$ cat src/rtl/gf_mul_ds.sv
`default_nettype none
// gf_mul_ds: digit-serial GF(2^WIDTH) multiplier/accumulator (Horner, MSB-first digits of b).
// Revision 1.0
module gf_mul_ds #(
    parameter int               WIDTH = 128,
    parameter logic [WIDTH-1:0] POLY  = WIDTH'('h87),
    parameter int               DIGIT = 4
) (
    input  logic             clk_i,
    input  logic             rst_ni,
    input  logic             start_i,
    input  logic             acc_en_i,
    input  logic             clr_i,
    input  logic [WIDTH-1:0] a_i,
    input  logic [WIDTH-1:0] b_i,
    output logic             busy_o,
    output logic             done_o,
    output logic [WIDTH-1:0] z_o
);

    localparam int NCYC = WIDTH / DIGIT;
    localparam int CW   = $clog2(NCYC + 1);

    generate
        if (WIDTH < 8 || DIGIT < 1 || DIGIT > WIDTH || (WIDTH % DIGIT) != 0) begin : g_bad_params
            $error("gf_mul_ds: illegal WIDTH/DIGIT combination");
        end
    endgenerate

    typedef enum logic [0:0] {
        S_IDLE = 1'b0,
        S_RUN  = 1'b1
    } state_t;

    state_t           state_q, state_d;
    logic [WIDTH-1:0] a_q, a_d;
    logic [WIDTH-1:0] b_q, b_d;
    logic [WIDTH-1:0] w_q, w_d;
    logic [WIDTH-1:0] z_q, z_d;
    logic [CW-1:0]    cnt_q, cnt_d;
    logic             acc_q, acc_d;
    logic             done_q, done_d;
    logic [WIDTH-1:0] w_next;

    // One Horner step per bit of the top digit, unrolled within the cycle.
    always_comb begin
        logic [WIDTH-1:0] w_tmp;
        w_tmp = w_q;
        for (int k = DIGIT - 1; k >= 0; k--) begin
            w_tmp = {w_tmp[WIDTH-2:0], 1'b0}
                  ^ (w_tmp[WIDTH-1] ? POLY : '0)
                  ^ (b_q[WIDTH-DIGIT+k] ? a_q : '0);
        end
        w_next = w_tmp;
    end

    always_comb begin
        state_d = state_q;
        a_d     = a_q;
        b_d     = b_q;
        w_d     = w_q;
        z_d     = z_q;
        cnt_d   = cnt_q;
        acc_d   = acc_q;
        done_d  = 1'b0;
        case (state_q)
            S_IDLE: begin
                if (clr_i) begin
                    z_d = '0;
                end
                if (start_i) begin
                    a_d     = a_i;
                    b_d     = b_i;
                    acc_d   = acc_en_i;
                    w_d     = '0;
                    cnt_d   = CW'(NCYC);
                    state_d = S_RUN;
                end
            end
            S_RUN: begin
                w_d   = w_next;
                b_d   = b_q << DIGIT;
                cnt_d = cnt_q - CW'(1);
                if (cnt_q == CW'(1)) begin
                    // Accumulation uses the z seen at completion, so a clr+start pair yields a*b.
                    z_d     = acc_q ? (z_q ^ w_next) : w_next;
                    done_d  = 1'b1;
                    state_d = S_IDLE;
                end
            end
            default: state_d = S_IDLE;
        endcase
    end

    always_ff @(posedge clk_i or negedge rst_ni) begin
        if (!rst_ni) begin
            state_q <= S_IDLE;
            a_q     <= '0;
            b_q     <= '0;
            w_q     <= '0;
            z_q     <= '0;
            cnt_q   <= '0;
            acc_q   <= 1'b0;
            done_q  <= 1'b0;
        end else begin
            state_q <= state_d;
            a_q     <= a_d;
            b_q     <= b_d;
            w_q     <= w_d;
            z_q     <= z_d;
            cnt_q   <= cnt_d;
            acc_q   <= acc_d;
            done_q  <= done_d;
        end
    end

    assign busy_o = (state_q == S_RUN);
    assign done_o = done_q;
    assign z_o    = z_q;

endmodule
`default_nettype wire

$ cat config.mk
export PLATFORM = ihp-sg13g2
export DESIGN_NAME = gf_mul_ds
export DESIGN_NICKNAME = d
export VERILOG_FILES = /design/src/rtl/gf_mul_ds.sv
export SDC_FILE = /design/constraint.sdc
export NUM_CORES = 1
export LEC_CHECK = 0
export BUFFER_PORTS_ARGS = -buffer_cell sg13g2_buf_2
export CAP_MARGIN = 15
export CELL_PAD_IN_SITES_DETAIL_PLACEMENT = 0
export CELL_PAD_IN_SITES_GLOBAL_PLACEMENT = 1
export CORE_ASPECT_RATIO = 1.25
export CORE_MARGIN = 25
export CORE_UTILIZATION = 51
export CTS_CLUSTER_SIZE = 8
export DETAILED_ROUTE_END_ITERATION = 10
export PLACE_DENSITY = 0.89
export SLEW_MARGIN = 20
export SYNTH_ARGS = -nofsm -noshare
export SYNTH_HDL_FRONTEND = slang
export SYNTH_SLANG_ARGS = --single-unit
$ cat constraint.sdc
create_clock -name clk_i -period 2.43 [get_ports clk_i]
set_input_delay 0.486 -clock clk_i [delete_from_list [all_inputs] [get_ports clk_i]]
set_output_delay 0.486 -clock clk_i [all_outputs]
set_load 0.02 [all_outputs]
==> run_results.csv, run 1 <==
group,metric,value,unit
finish,layout-drive-gt1-share,13.0,%
sta,max_freq,535,MHz
yosys,synth-seq-cells,521,
grt,use_metal3,18.3,%
critical_path,crit_path_frequent_cell,"buf_1",
floorplanning,placeableCoreArea,106000,µm²
floorplanning,die_h,415,µm
pwr,p_per_area,620,nW/µm²
floorplanning,num_tap_cells,0,
yosys,post-synth-top-count-cell,"nand2_1",
sta,hold_violations,0,
routing,wl,118000,µm
critical_path,max_stage_delay,230,ps
pwr,leakagePower,3090,nW
job,drv_cap,0,
sta,relSlewSlack,82.5,%
run_status,outcome,"finished, violations left",
yosys,synth_area_leader_cell,"dfrbpq_1",
routing,drc,0,
sta,setup_viol,0,
grt,top_usage_layer,"Metal2",
cts,cts_num_sinks,521,
cts,postCtsSetupBuffers,0,
yosys,ys_warn_count,1,
floorplanning,core.rowCount,96,
routing,dr_wl_metal4,2470,µm
sta,maxSlewViolCount,0,
floorplanning,die_area,142000,µm²
cts,path_clk_slew,20,ps
routing,via_per_inst,5.97,
yosys,avgSynthCellArea,15.6,µm²
cts,clockRootBuffer,"buf_16",
finish,syn2layout_area_growth,15.1,%
pwr,switchingPower,0.0115,W
cts,postCtsHoldBufs,0,
routing,drtIter0Drc,1186,
yosys,synthCells,3491,
floorplanning,num_io_pins,391,
critical_path,slowest_stage,"buf_1",
pwr,totalPowerFinal,0.0389,W
grt,grt_max_degree,17,
critical_path,crit_path_cell_trace,"buf_1, buf_1, buf_1, buf_1, buf_1, buf_1, buf_1, buf_1, nand2_1, o21ai_1",
sta,layout_min_cycle_time,1870,ps
hold_path,hold_class,"reg2reg",
grt,antenna_found_initial,0,
cts,cts-buffers-inserted,83,
yosys,synth_area_leaders,"dfrbpq_1, nand2_1, xnor2_1",
cts,clock_latency,330,ps
cts,cts_buffer_depth,3,
routing,final_antenna_net_count,0,
critical_path,crit_path_max_fanout,8,
pwr,intPower,0.0273,W
routing,via_count,24200,
floorplanning,initial_utilization,51.5,%
pwr,p_seq_share,48.6,%
yosys,ys_top_cells_by_count,"nand2_1, dfrbpq_1, xnor2_1",
sta,drv_fanout,1,
sta,fin_crit_sh,77.0,%
sta,tightest_slew,438,ps
routing,drt_pre_antenna_iters,5,
yosys,synth_top_area_share,46.9,%
pwr,p_sw_share,29.7,%
cts,cts_tree,"built",
yosys,syn_area,54400,µm²
sta,grt_setup_unrepaired,"false",
placement,dp_hpwl,93800,µm
grt,use_metal2,24.6,%
cts,h-tree-depth,4,
run_status,violations,"max-fanout violations",
placement,io_buffers,390,
finish,diodes,0,
floorplanning,die_w,342,µm
routing,metal3WireLength,56500,µm
pwr,peakVddDrop,26.9,mV
critical_path,cp.arrival,2060,ps
cts,cts_resized,0,
routing,wl_metal2,59000,µm
grt,grt_pass1_vias,25100,
critical_path,crit_type,"reg2reg",
critical_path,crit_required,2620,ps
grt,grt_use_metal4,0.0715,%
yosys,synth_nets,3752,
sta,setup-tns-final,0,ps
critical_path,endpoint_kind,"flop",
grt,grt_use_total,10.6,%
grt,grt_first_pass_wirelength,178000,µm
yosys,synth.distinct_cells,24,
sta,skew,7.45,ps
pwr,pwr-share-comb,29.3,%
placement,gp_congestion,0.577,
routing,routedWlPerCell,29.1,µm
yosys,ys.flop_type,"dfrbpq_1",
finish,nNetsFinal,4301,
pwr,clkPwrFrac,22.1,%
grt,overflow,0,
critical_path,crit_path_start_kind,"flop",
yosys,ys_seq_area_share,46.9,%
[per-stage QoR]
step | instance area, µm² | worst slack [ps] | util, % | hold slack (ps) | instances
after floorplan | 54400 | 983 | - | 263 | 3491
after global placement | 58200 | 551 | 55.1 | 275 | 3955
after detailed placement | 58200 | 530 | 55.1 | 276 | 3955
after CTS | 62700 | 560 | 59.3 | 271 | 4054
after global routing | 62700 | 395 | 59.3 | 261 | 4054
final | 62700 | 560 | 59.3 | 285 | 4054
[cells by family after synthesis]
family | count (synthesis) | share of synthesized area [%]
xor+xnor | 526 | 14.0
simple gates | 1170 | 16.5
compound gates | 647 | 11.2
mux | 129 | 4.30
buf+inv | 498 | 7.06
flops | 521 | 46.9
[layout by cell type, fill, tap and decap left out, types with 2 or more instances in the layout]
cell	netlist	final
nor3_1	2	2
buf_4	32	4
buf_1	266	410
nand2_2	2	2
buf_16	1	98
inv_1	127	128
o21ai_1	258	258
buf_8	4	6
a22oi_1	123	123
nor2b_1	4	4
a21o_1	8	8
dfrbpq_1	521	521
nand2_1	897	897
nand3_1	130	130
mux2_1	129	129
nor2_1	3	3
a21oi_1	258	258
xor2_1	247	247
xnor2_1	279	279
buf_2	67	414
and2_1	130	130
[final cells by class]
class,count,area (µm²)
clock buffer,98,4450
clock inverter,1,5.44
fill,5547,43000
inverter,128,699
multi-input combinational,2472,25100
sequential,521,25500
timing repair buffer,834,6930
[path summary, 6_finish.rpt]
check / startpoint / to / slack [ps] / cells after the start
setup / recovery: busy_o / b_q[47] / 560 / 10
hold / removal: b_q[111] / b_q[115] / 280 / 2
setup reg to reg: busy_o / b_q[47] / 560 / 10
hold reg to reg: b_q[111] / b_q[115] / 280 / 2
max in group asynchronous: rst_ni / b_q[53] / 1160 / 5
min in group asynchronous: rst_ni / z_o[51] / 580 / 2
[flip-flops by register name, summed over array words and instances (netlist names)]
signal and cells:
b_q 128, w_q 128, a_q 128, busy_o 1
acc_q 1, cnt_q 6, z_o 128, done_o 1
[worst max-delay path, delay by kind of cell (launching register included)]
family	cells	cell delay, ps
AND/OR/NAND/NOR	1	70
buffers and inverters	8	1390
flip-flops	1	220
AO/OA/AOI/OAI	1	50
[power by group through the flow]
stage                     combinational (W)  clock, W  sequential, W
after detailed placement             0.0113         0         0.0189
after CTS                            0.0114   0.00863         0.0189
after floorplan                     0.00894         0         0.0179
final                                0.0114   0.00859         0.0189
after global placement               0.0111         0         0.0189
after global routing                 0.0126   0.00894         0.0192
[metal layers]
layer | share of wire [%] | up-vias
Metal1 | - | 12800
Metal2 | 50 | 11000
Metal3 | 48 | 403
Metal4 | 2.1 | 6
Metal5 | 0.013 | -
No activity file was read; power rests on OpenSTA's default activity.
==> run 2, diff against run 1 <==
--- a/config.mk
+++ b/config.mk
@@ -11,10 +11,10 @@
 export CELL_PAD_IN_SITES_GLOBAL_PLACEMENT = 1
 export CORE_ASPECT_RATIO = 1.25
 export CORE_MARGIN = 25
-export CORE_UTILIZATION = 51
+export CORE_UTILIZATION = 42
 export CTS_CLUSTER_SIZE = 8
 export DETAILED_ROUTE_END_ITERATION = 10
-export PLACE_DENSITY = 0.89
+export PLACE_DENSITY = 0.78
 export SLEW_MARGIN = 20
 export SYNTH_ARGS = -nofsm -noshare
 export SYNTH_HDL_FRONTEND = slang
==> constraint.sdc (replaced) <==
create_clock -name clk_i -period 1.6 [get_ports clk_i]
set_input_delay 0.32 -clock clk_i [delete_from_list [all_inputs] [get_ports clk_i]]
set_output_delay 0.32 -clock clk_i [all_outputs]
set_load 0.02 [all_outputs]
==> run_results.csv, run 2 (same netlist as run 1, synthesis figures left out) <==
group,metric,value,unit
run_status,outcome,"finished, violations left",
run_status,violations,"max-fanout violations",
sta,skew,29.8,ps
routing,wl,127000,µm
grt,grt_first_pass_wirelength,187000,µm
routing,metal3WireLength,52400,µm
placement,dp.cells,4101,
critical_path,ff2ff_setup_slack,160,ps
finish,diodes,0,
floorplanning,core.rowCount,106,
critical_path,r2r_end,"z_o[2]",
cts,path_clk_slew,20,ps
floorplanning,placeableCoreArea,129000,µm²
critical_path,endpoint_kind,"flop",
sta,tightest_slew,267,ps
floorplanning,initial_utilization,42.3,%
cts,cts_buffer_depth,3,
sta,hold_violations,0,
floorplanning,num_tap_cells,0,
finish,finalNonFillerCells,4293,
finish,nNetsFinal,4540,
critical_path,crit_type,"reg2reg",
pwr,peakVddDrop,44.6,mV
sta,drv_fanout,1,
floorplanning,die_h,453,µm
finish,layout-drive-gt1-share,15.9,%
finish,multi_input_area,25100,µm²
routing,final_antenna_net_count,0,
floorplanning,die_area,168000,µm²
critical_path,crit_path_max_fanout,8,
finish,fillerInstances,7343,
sta,maxSlewViolCount,0,
finish,final_cell_mix,"nand2_1, dfrbpq_1, buf_2",
finish,syn2layout_area_growth,21.5,%
job,drv_cap,0,
pwr,p_per_area,928,nW/µm²
grt,antenna_found_initial,0,
sta,fin_crit_sh,90.0,%
sta,layout_min_cycle_time,1440,ps
pwr,totalPowerFinal,0.0614,W
routing,drt_pre_antenna_iters,5,
sta,worst_hold_slack,163,ps
critical_path,crit_path_start_kind,"flop",
cts,clockRootBuffer,"buf_16",
cts,cts-buffers-inserted,83,
routing,via_count,25100,
critical_path,cp-endpoint,"z_o[2]",
cts,cts_num_sinks,521,
grt,overflow,0,
cts,cts_tree,"built",
routing,dr_wl_metal4,2560,µm
placement,gp_congestion,0.545,
floorplanning,num_io_pins,391,
sta,max_freq,694,MHz
pwr,leakagePower,4360,nW
sta,grt_setup_unrepaired,"true",
grt,grt_max_degree,17,
critical_path,worst-r2r-cell-count,10,
placement,dp_hpwl,100000,µm
routing,drtIter0Drc,1308,
grt,grt_use_total,9.58,%
sta,setup-tns-final,0,ps
critical_path,rr_startpoint,"b_q[127]",
sta,setup_viol,0,
critical_path,crit_required,1820,ps
sta,relSlewSlack,89.3,%
routing,routedWlPerCell,29.5,µm
cts,clock_latency,360,ps
routing,via_per_inst,5.85,
cts,h-tree-depth,4,
routing,drc,0,
critical_path,cp.arrival,1660,ps
hold_path,hold_class,"in2reg",
routing,wl_metal2,71800,µm
finish,layout_commonest_cell,"nand2_1",
placement,io_buffers,390,
grt,grt_pass1_vias,25600,
critical_path,startpoint,"b_q[127]",
finish,seqCellArea,25500,µm²
floorplanning,die_w,372,µm
## run 2: changes by cell type in the layout (fill, tap and decap cells not counted), sizes merged
cell,delta
dlygate4sd3,+65
buf,+174
## run 2: cell type report
cell class                      count  area share [%]
Multi-Input combinational cell   2472            37.9
Clock inverter                      1         0.00822
Timing Repair Buffer             1073            15.7
Sequential cell                   521            38.6
Clock buffer                       98            6.72
Inverter                          128            1.06
## run 2: timing repair
item	CTS	global route
endpoints found under the hold margin	0	65
hold buffers	0	65
pin swaps	0	28
setup endpoints to repair	1	124
gates cloned	0	0
setup buffers	0	28
gates resized for setup	1	30
## run 2: worst min path at each step
stage / start / end / slack (ps) / depth (start not counted)
after floorplan: b_q[122] / b_q[126] / 260 / 2
after global placement: b_q[62] / b_q[66] / 270 / 2
after detailed placement: b_q[14] / b_q[18] / 280 / 2
after CTS: a_i[18] / a_q[18] / 80 / 2
after global routing: a_i[1] / a_q[1] / 0.5 / 2
final: a_i[1] / a_q[1] / 160 / 2
## run 2: layer usage
layer / track usage (%) / part of all wire (%)
Metal2: 24.7 / 57
Metal3: 14.5 / 41
Metal4: 0.0703 / 2.0
Metal5: 0 / 0.0095
## run 2: critical path: stages (launching register included)
cell and delay (ps):
dfrbpq_2 190, buf_8 110, buf_8 80, nand2_2 40, xnor2_1 110, xnor2_1 170, xnor2_1 170, xnor2_1 130
buf_2 120, o21ai_1 70, a21o_1 120
## run 2: power breakdown
group	total, W	switching (W)	internal (W)
Sequential	0.0286	0.00319	0.0254
Combinational	0.0197	0.0108	0.00898
Clock	0.0131	0.00424	0.00888
## run 2: stage by stage
step	area (µm²)	util, %	worst slack (ps)
2_1_floorplan	54400	-	319
3_3_place_gp	60300	46.8	87.1
3_5_place_dp	60300	46.8	76.2
4_1_cts	64800	50.3	30.8
5_1_grt	66200	51.4	-33.2
6_report	66200	51.4	160
==> run 3, diff against run 2 <==
--- a/config.mk
+++ b/config.mk
@@ -10,7 +10,6 @@
 export CELL_PAD_IN_SITES_DETAIL_PLACEMENT = 0
 export CELL_PAD_IN_SITES_GLOBAL_PLACEMENT = 1
 export CORE_ASPECT_RATIO = 1.25
-export CORE_MARGIN = 25
 export CORE_UTILIZATION = 42
 export CTS_CLUSTER_SIZE = 8
 export DETAILED_ROUTE_END_ITERATION = 10
==> run_results.csv, run 3 (same netlist as run 1, synthesis figures left out) <==
group,metric,value,unit
run_status,outcome,"finished, violations left",
run_status,violations,"max-fanout violations",
critical_path,ff2ff_setup_slack,90,ps
finish,multi_input_area,25100,µm²
critical_path,crit_path_cell_trace,"buf_8, buf_8, buf_4, buf_16, buf_1, nand2_1, xnor2_1, xnor2_1, o21ai_1, a22oi_1, inv_1",
hold_path,hold_class,"in2reg",
pwr,leakagePower,4410,nW
routing,wl,123000,µm
floorplanning,die_h,438,µm
cts,path_clk_slew,20,ps
routing,via_count,24600,
finish,layout_commonest_cell,"nand2_1",
job,drv_cap,0,
pwr,peakVddDrop,48.6,mV
critical_path,rr_startpoint,"b_q[126]",
grt,grt_first_pass_wirelength,185000,µm
routing,final_antenna_net_count,0,
routing,drtIter0Drc,1213,
sta,maxSlewViolCount,0,
hold_path,min_delay_path_depth,3,
floorplanning,placeableCoreArea,129000,µm²
floorplanning,die_area,156000,µm²
cts,cts_buffer_depth,3,
sta,skew,8.50,ps
cts,clockRootBuffer,"buf_16",
finish,nNetsFinal,4467,
critical_path,crit_required,1830,ps
grt,overflow,0,
critical_path,crit_type,"reg2reg",
floorplanning,num_tap_cells,0,
finish,fillerInstances,7378,
hold_path,hold_end,"b_q[3]",
sta,relSlewSlack,88.4,%
grt,use_metal3,17.0,%
sta,max_freq,664,MHz
critical_path,crit_family,"buffers and inverters",
routing,drt_pre_antenna_iters,5,
cts,cts_tree,"built",
grt,antenna_found_initial,0,
finish,diodes,0,
cts,cts_num_sinks,521,
sta,hold_violations,0,
grt,grt_use_total,10.1,%
placement,dp.cells,4116,
critical_path,crit_buf_inv,6,
cts,cts-buffers-inserted,83,
finish,seqCellArea,25500,µm²
grt,use_metal2,23.9,%
pwr,totalPowerFinal,0.0609,W
sta,fin_crit_sh,94.2,%
critical_path,crit_path_max_fanout,8,
sta,setup_viol,0,
cts,postCtsHoldBufs,0,
sta,drv_fanout,1,
placement,io_buffers,390,
finish,finalNonFillerCells,4220,
floorplanning,die_w,357,µm
finish,layout-drive-gt1-share,16.2,%
floorplanning,num_io_pins,391,
critical_path,cp.arrival,1730,ps
routing,routedWlPerCell,29.2,µm
hold_path,min_from,"b_i[3]",
pwr,p_per_area,936,nW/µm²
critical_path,max_stage_delay,200,ps
critical_path,worst-r2r-cell-count,11,
grt,grt_max_degree,17,
placement,dp_hpwl,97400,µm
floorplanning,initial_utilization,42.3,%
critical_path,crit_path_start_kind,"flop",
floorplanning,core.rowCount,106,
finish,syn2layout_area_growth,19.5,%
sta,grt_setup_unrepaired,"true",
sta,worst_hold_slack,156,ps
placement,gp_congestion,0.581,
grt,top_usage_layer,"Metal2",
cts,clock_latency,340,ps
cts,h-tree-depth,4,
sta,tightest_slew,291,ps
critical_path,r2r_end,"z_o[99]",
finish,final_cell_mix,"nand2_1, dfrbpq_1, buf_2",
critical_path,slowest_stage,"dfrbpq_1",
sta,layout_min_cycle_time,1510,ps
routing,via_per_inst,5.83,
grt,grt_use_metal4,0.0270,%
critical_path,endpoint_kind,"flop",
sta,setup-tns-final,0,ps
routing,drc,0,
grt,grt_pass1_vias,25600,
[run 3: cell count changes in the layout (fill, tap and decap cells not counted), sizes merged]
cell         change
dlygate4sd3     -65
buf              -8
[run 3: power breakdown]
part / switching (W) / internal [W] / total (W)
clock: 0.00427 / 0.00888 / 0.0132
combinational: 0.0105 / 0.00865 / 0.0191
sequential: 0.00325 / 0.0254 / 0.0286
total: 0.0180 / 0.0429 / 0.0609
[run 3: layout make-up]
class	count	area share, %
sequential	521	39.2
multi-input combinational	2472	38.5
timing repair buffer	1000	14.3
clock buffer	98	6.83
inverter	128	1.07
clock inverter	1	0.00836
[run 3: worst max path at each step]
stage	from	endpoint	slack, ps	cells past startpoint
finish	b_q[126]	z_o[99]	90	11
global route	b_q[126]	z_o[77]	-2	11
CTS	b_q[127]	z_o[91]	0.8	12
detailed placement	b_q[126]	z_o[73]	-110	11
global placement	start_i	b_q[125]	50	7
floorplan	start_i	a_q[64]	320	8
[run 3: through the flow]
step / cell area (µm²) / utilization, % / worst slack [ps]
floorplan: 54400 / - / 319
global placement: 60500 / 47.0 / 54.4
detailed placement: 60600 / 47.0 / -108
CTS: 65000 / 50.4 / 0.754
global route: 65100 / 50.5 / -1.99
finish: 65100 / 50.5 / 93.2
[run 3: timing repair]
action                                  4_1_cts  5_1_grt
gates cloned                                  0        0
setup buffers                                 0        5
pin swaps                                     0        3
endpoints found under the setup margin       51       56
resized for setup                             2       11
[run 3: worst min-delay path, stage by stage]
cell	delay, ps
buf_2	60
nand2_1	30
a21oi_1	40
[run 3: layer usage]
| layer | vias up | wire length (µm) |
|---|---|---|
| Metal1 | 13100 | - |
| Metal2 | 11200 | 64100 |
| Metal3 | 312 | 57200 |
| Metal4 | 2 | 1770 |
| Metal5 | - | 9 |
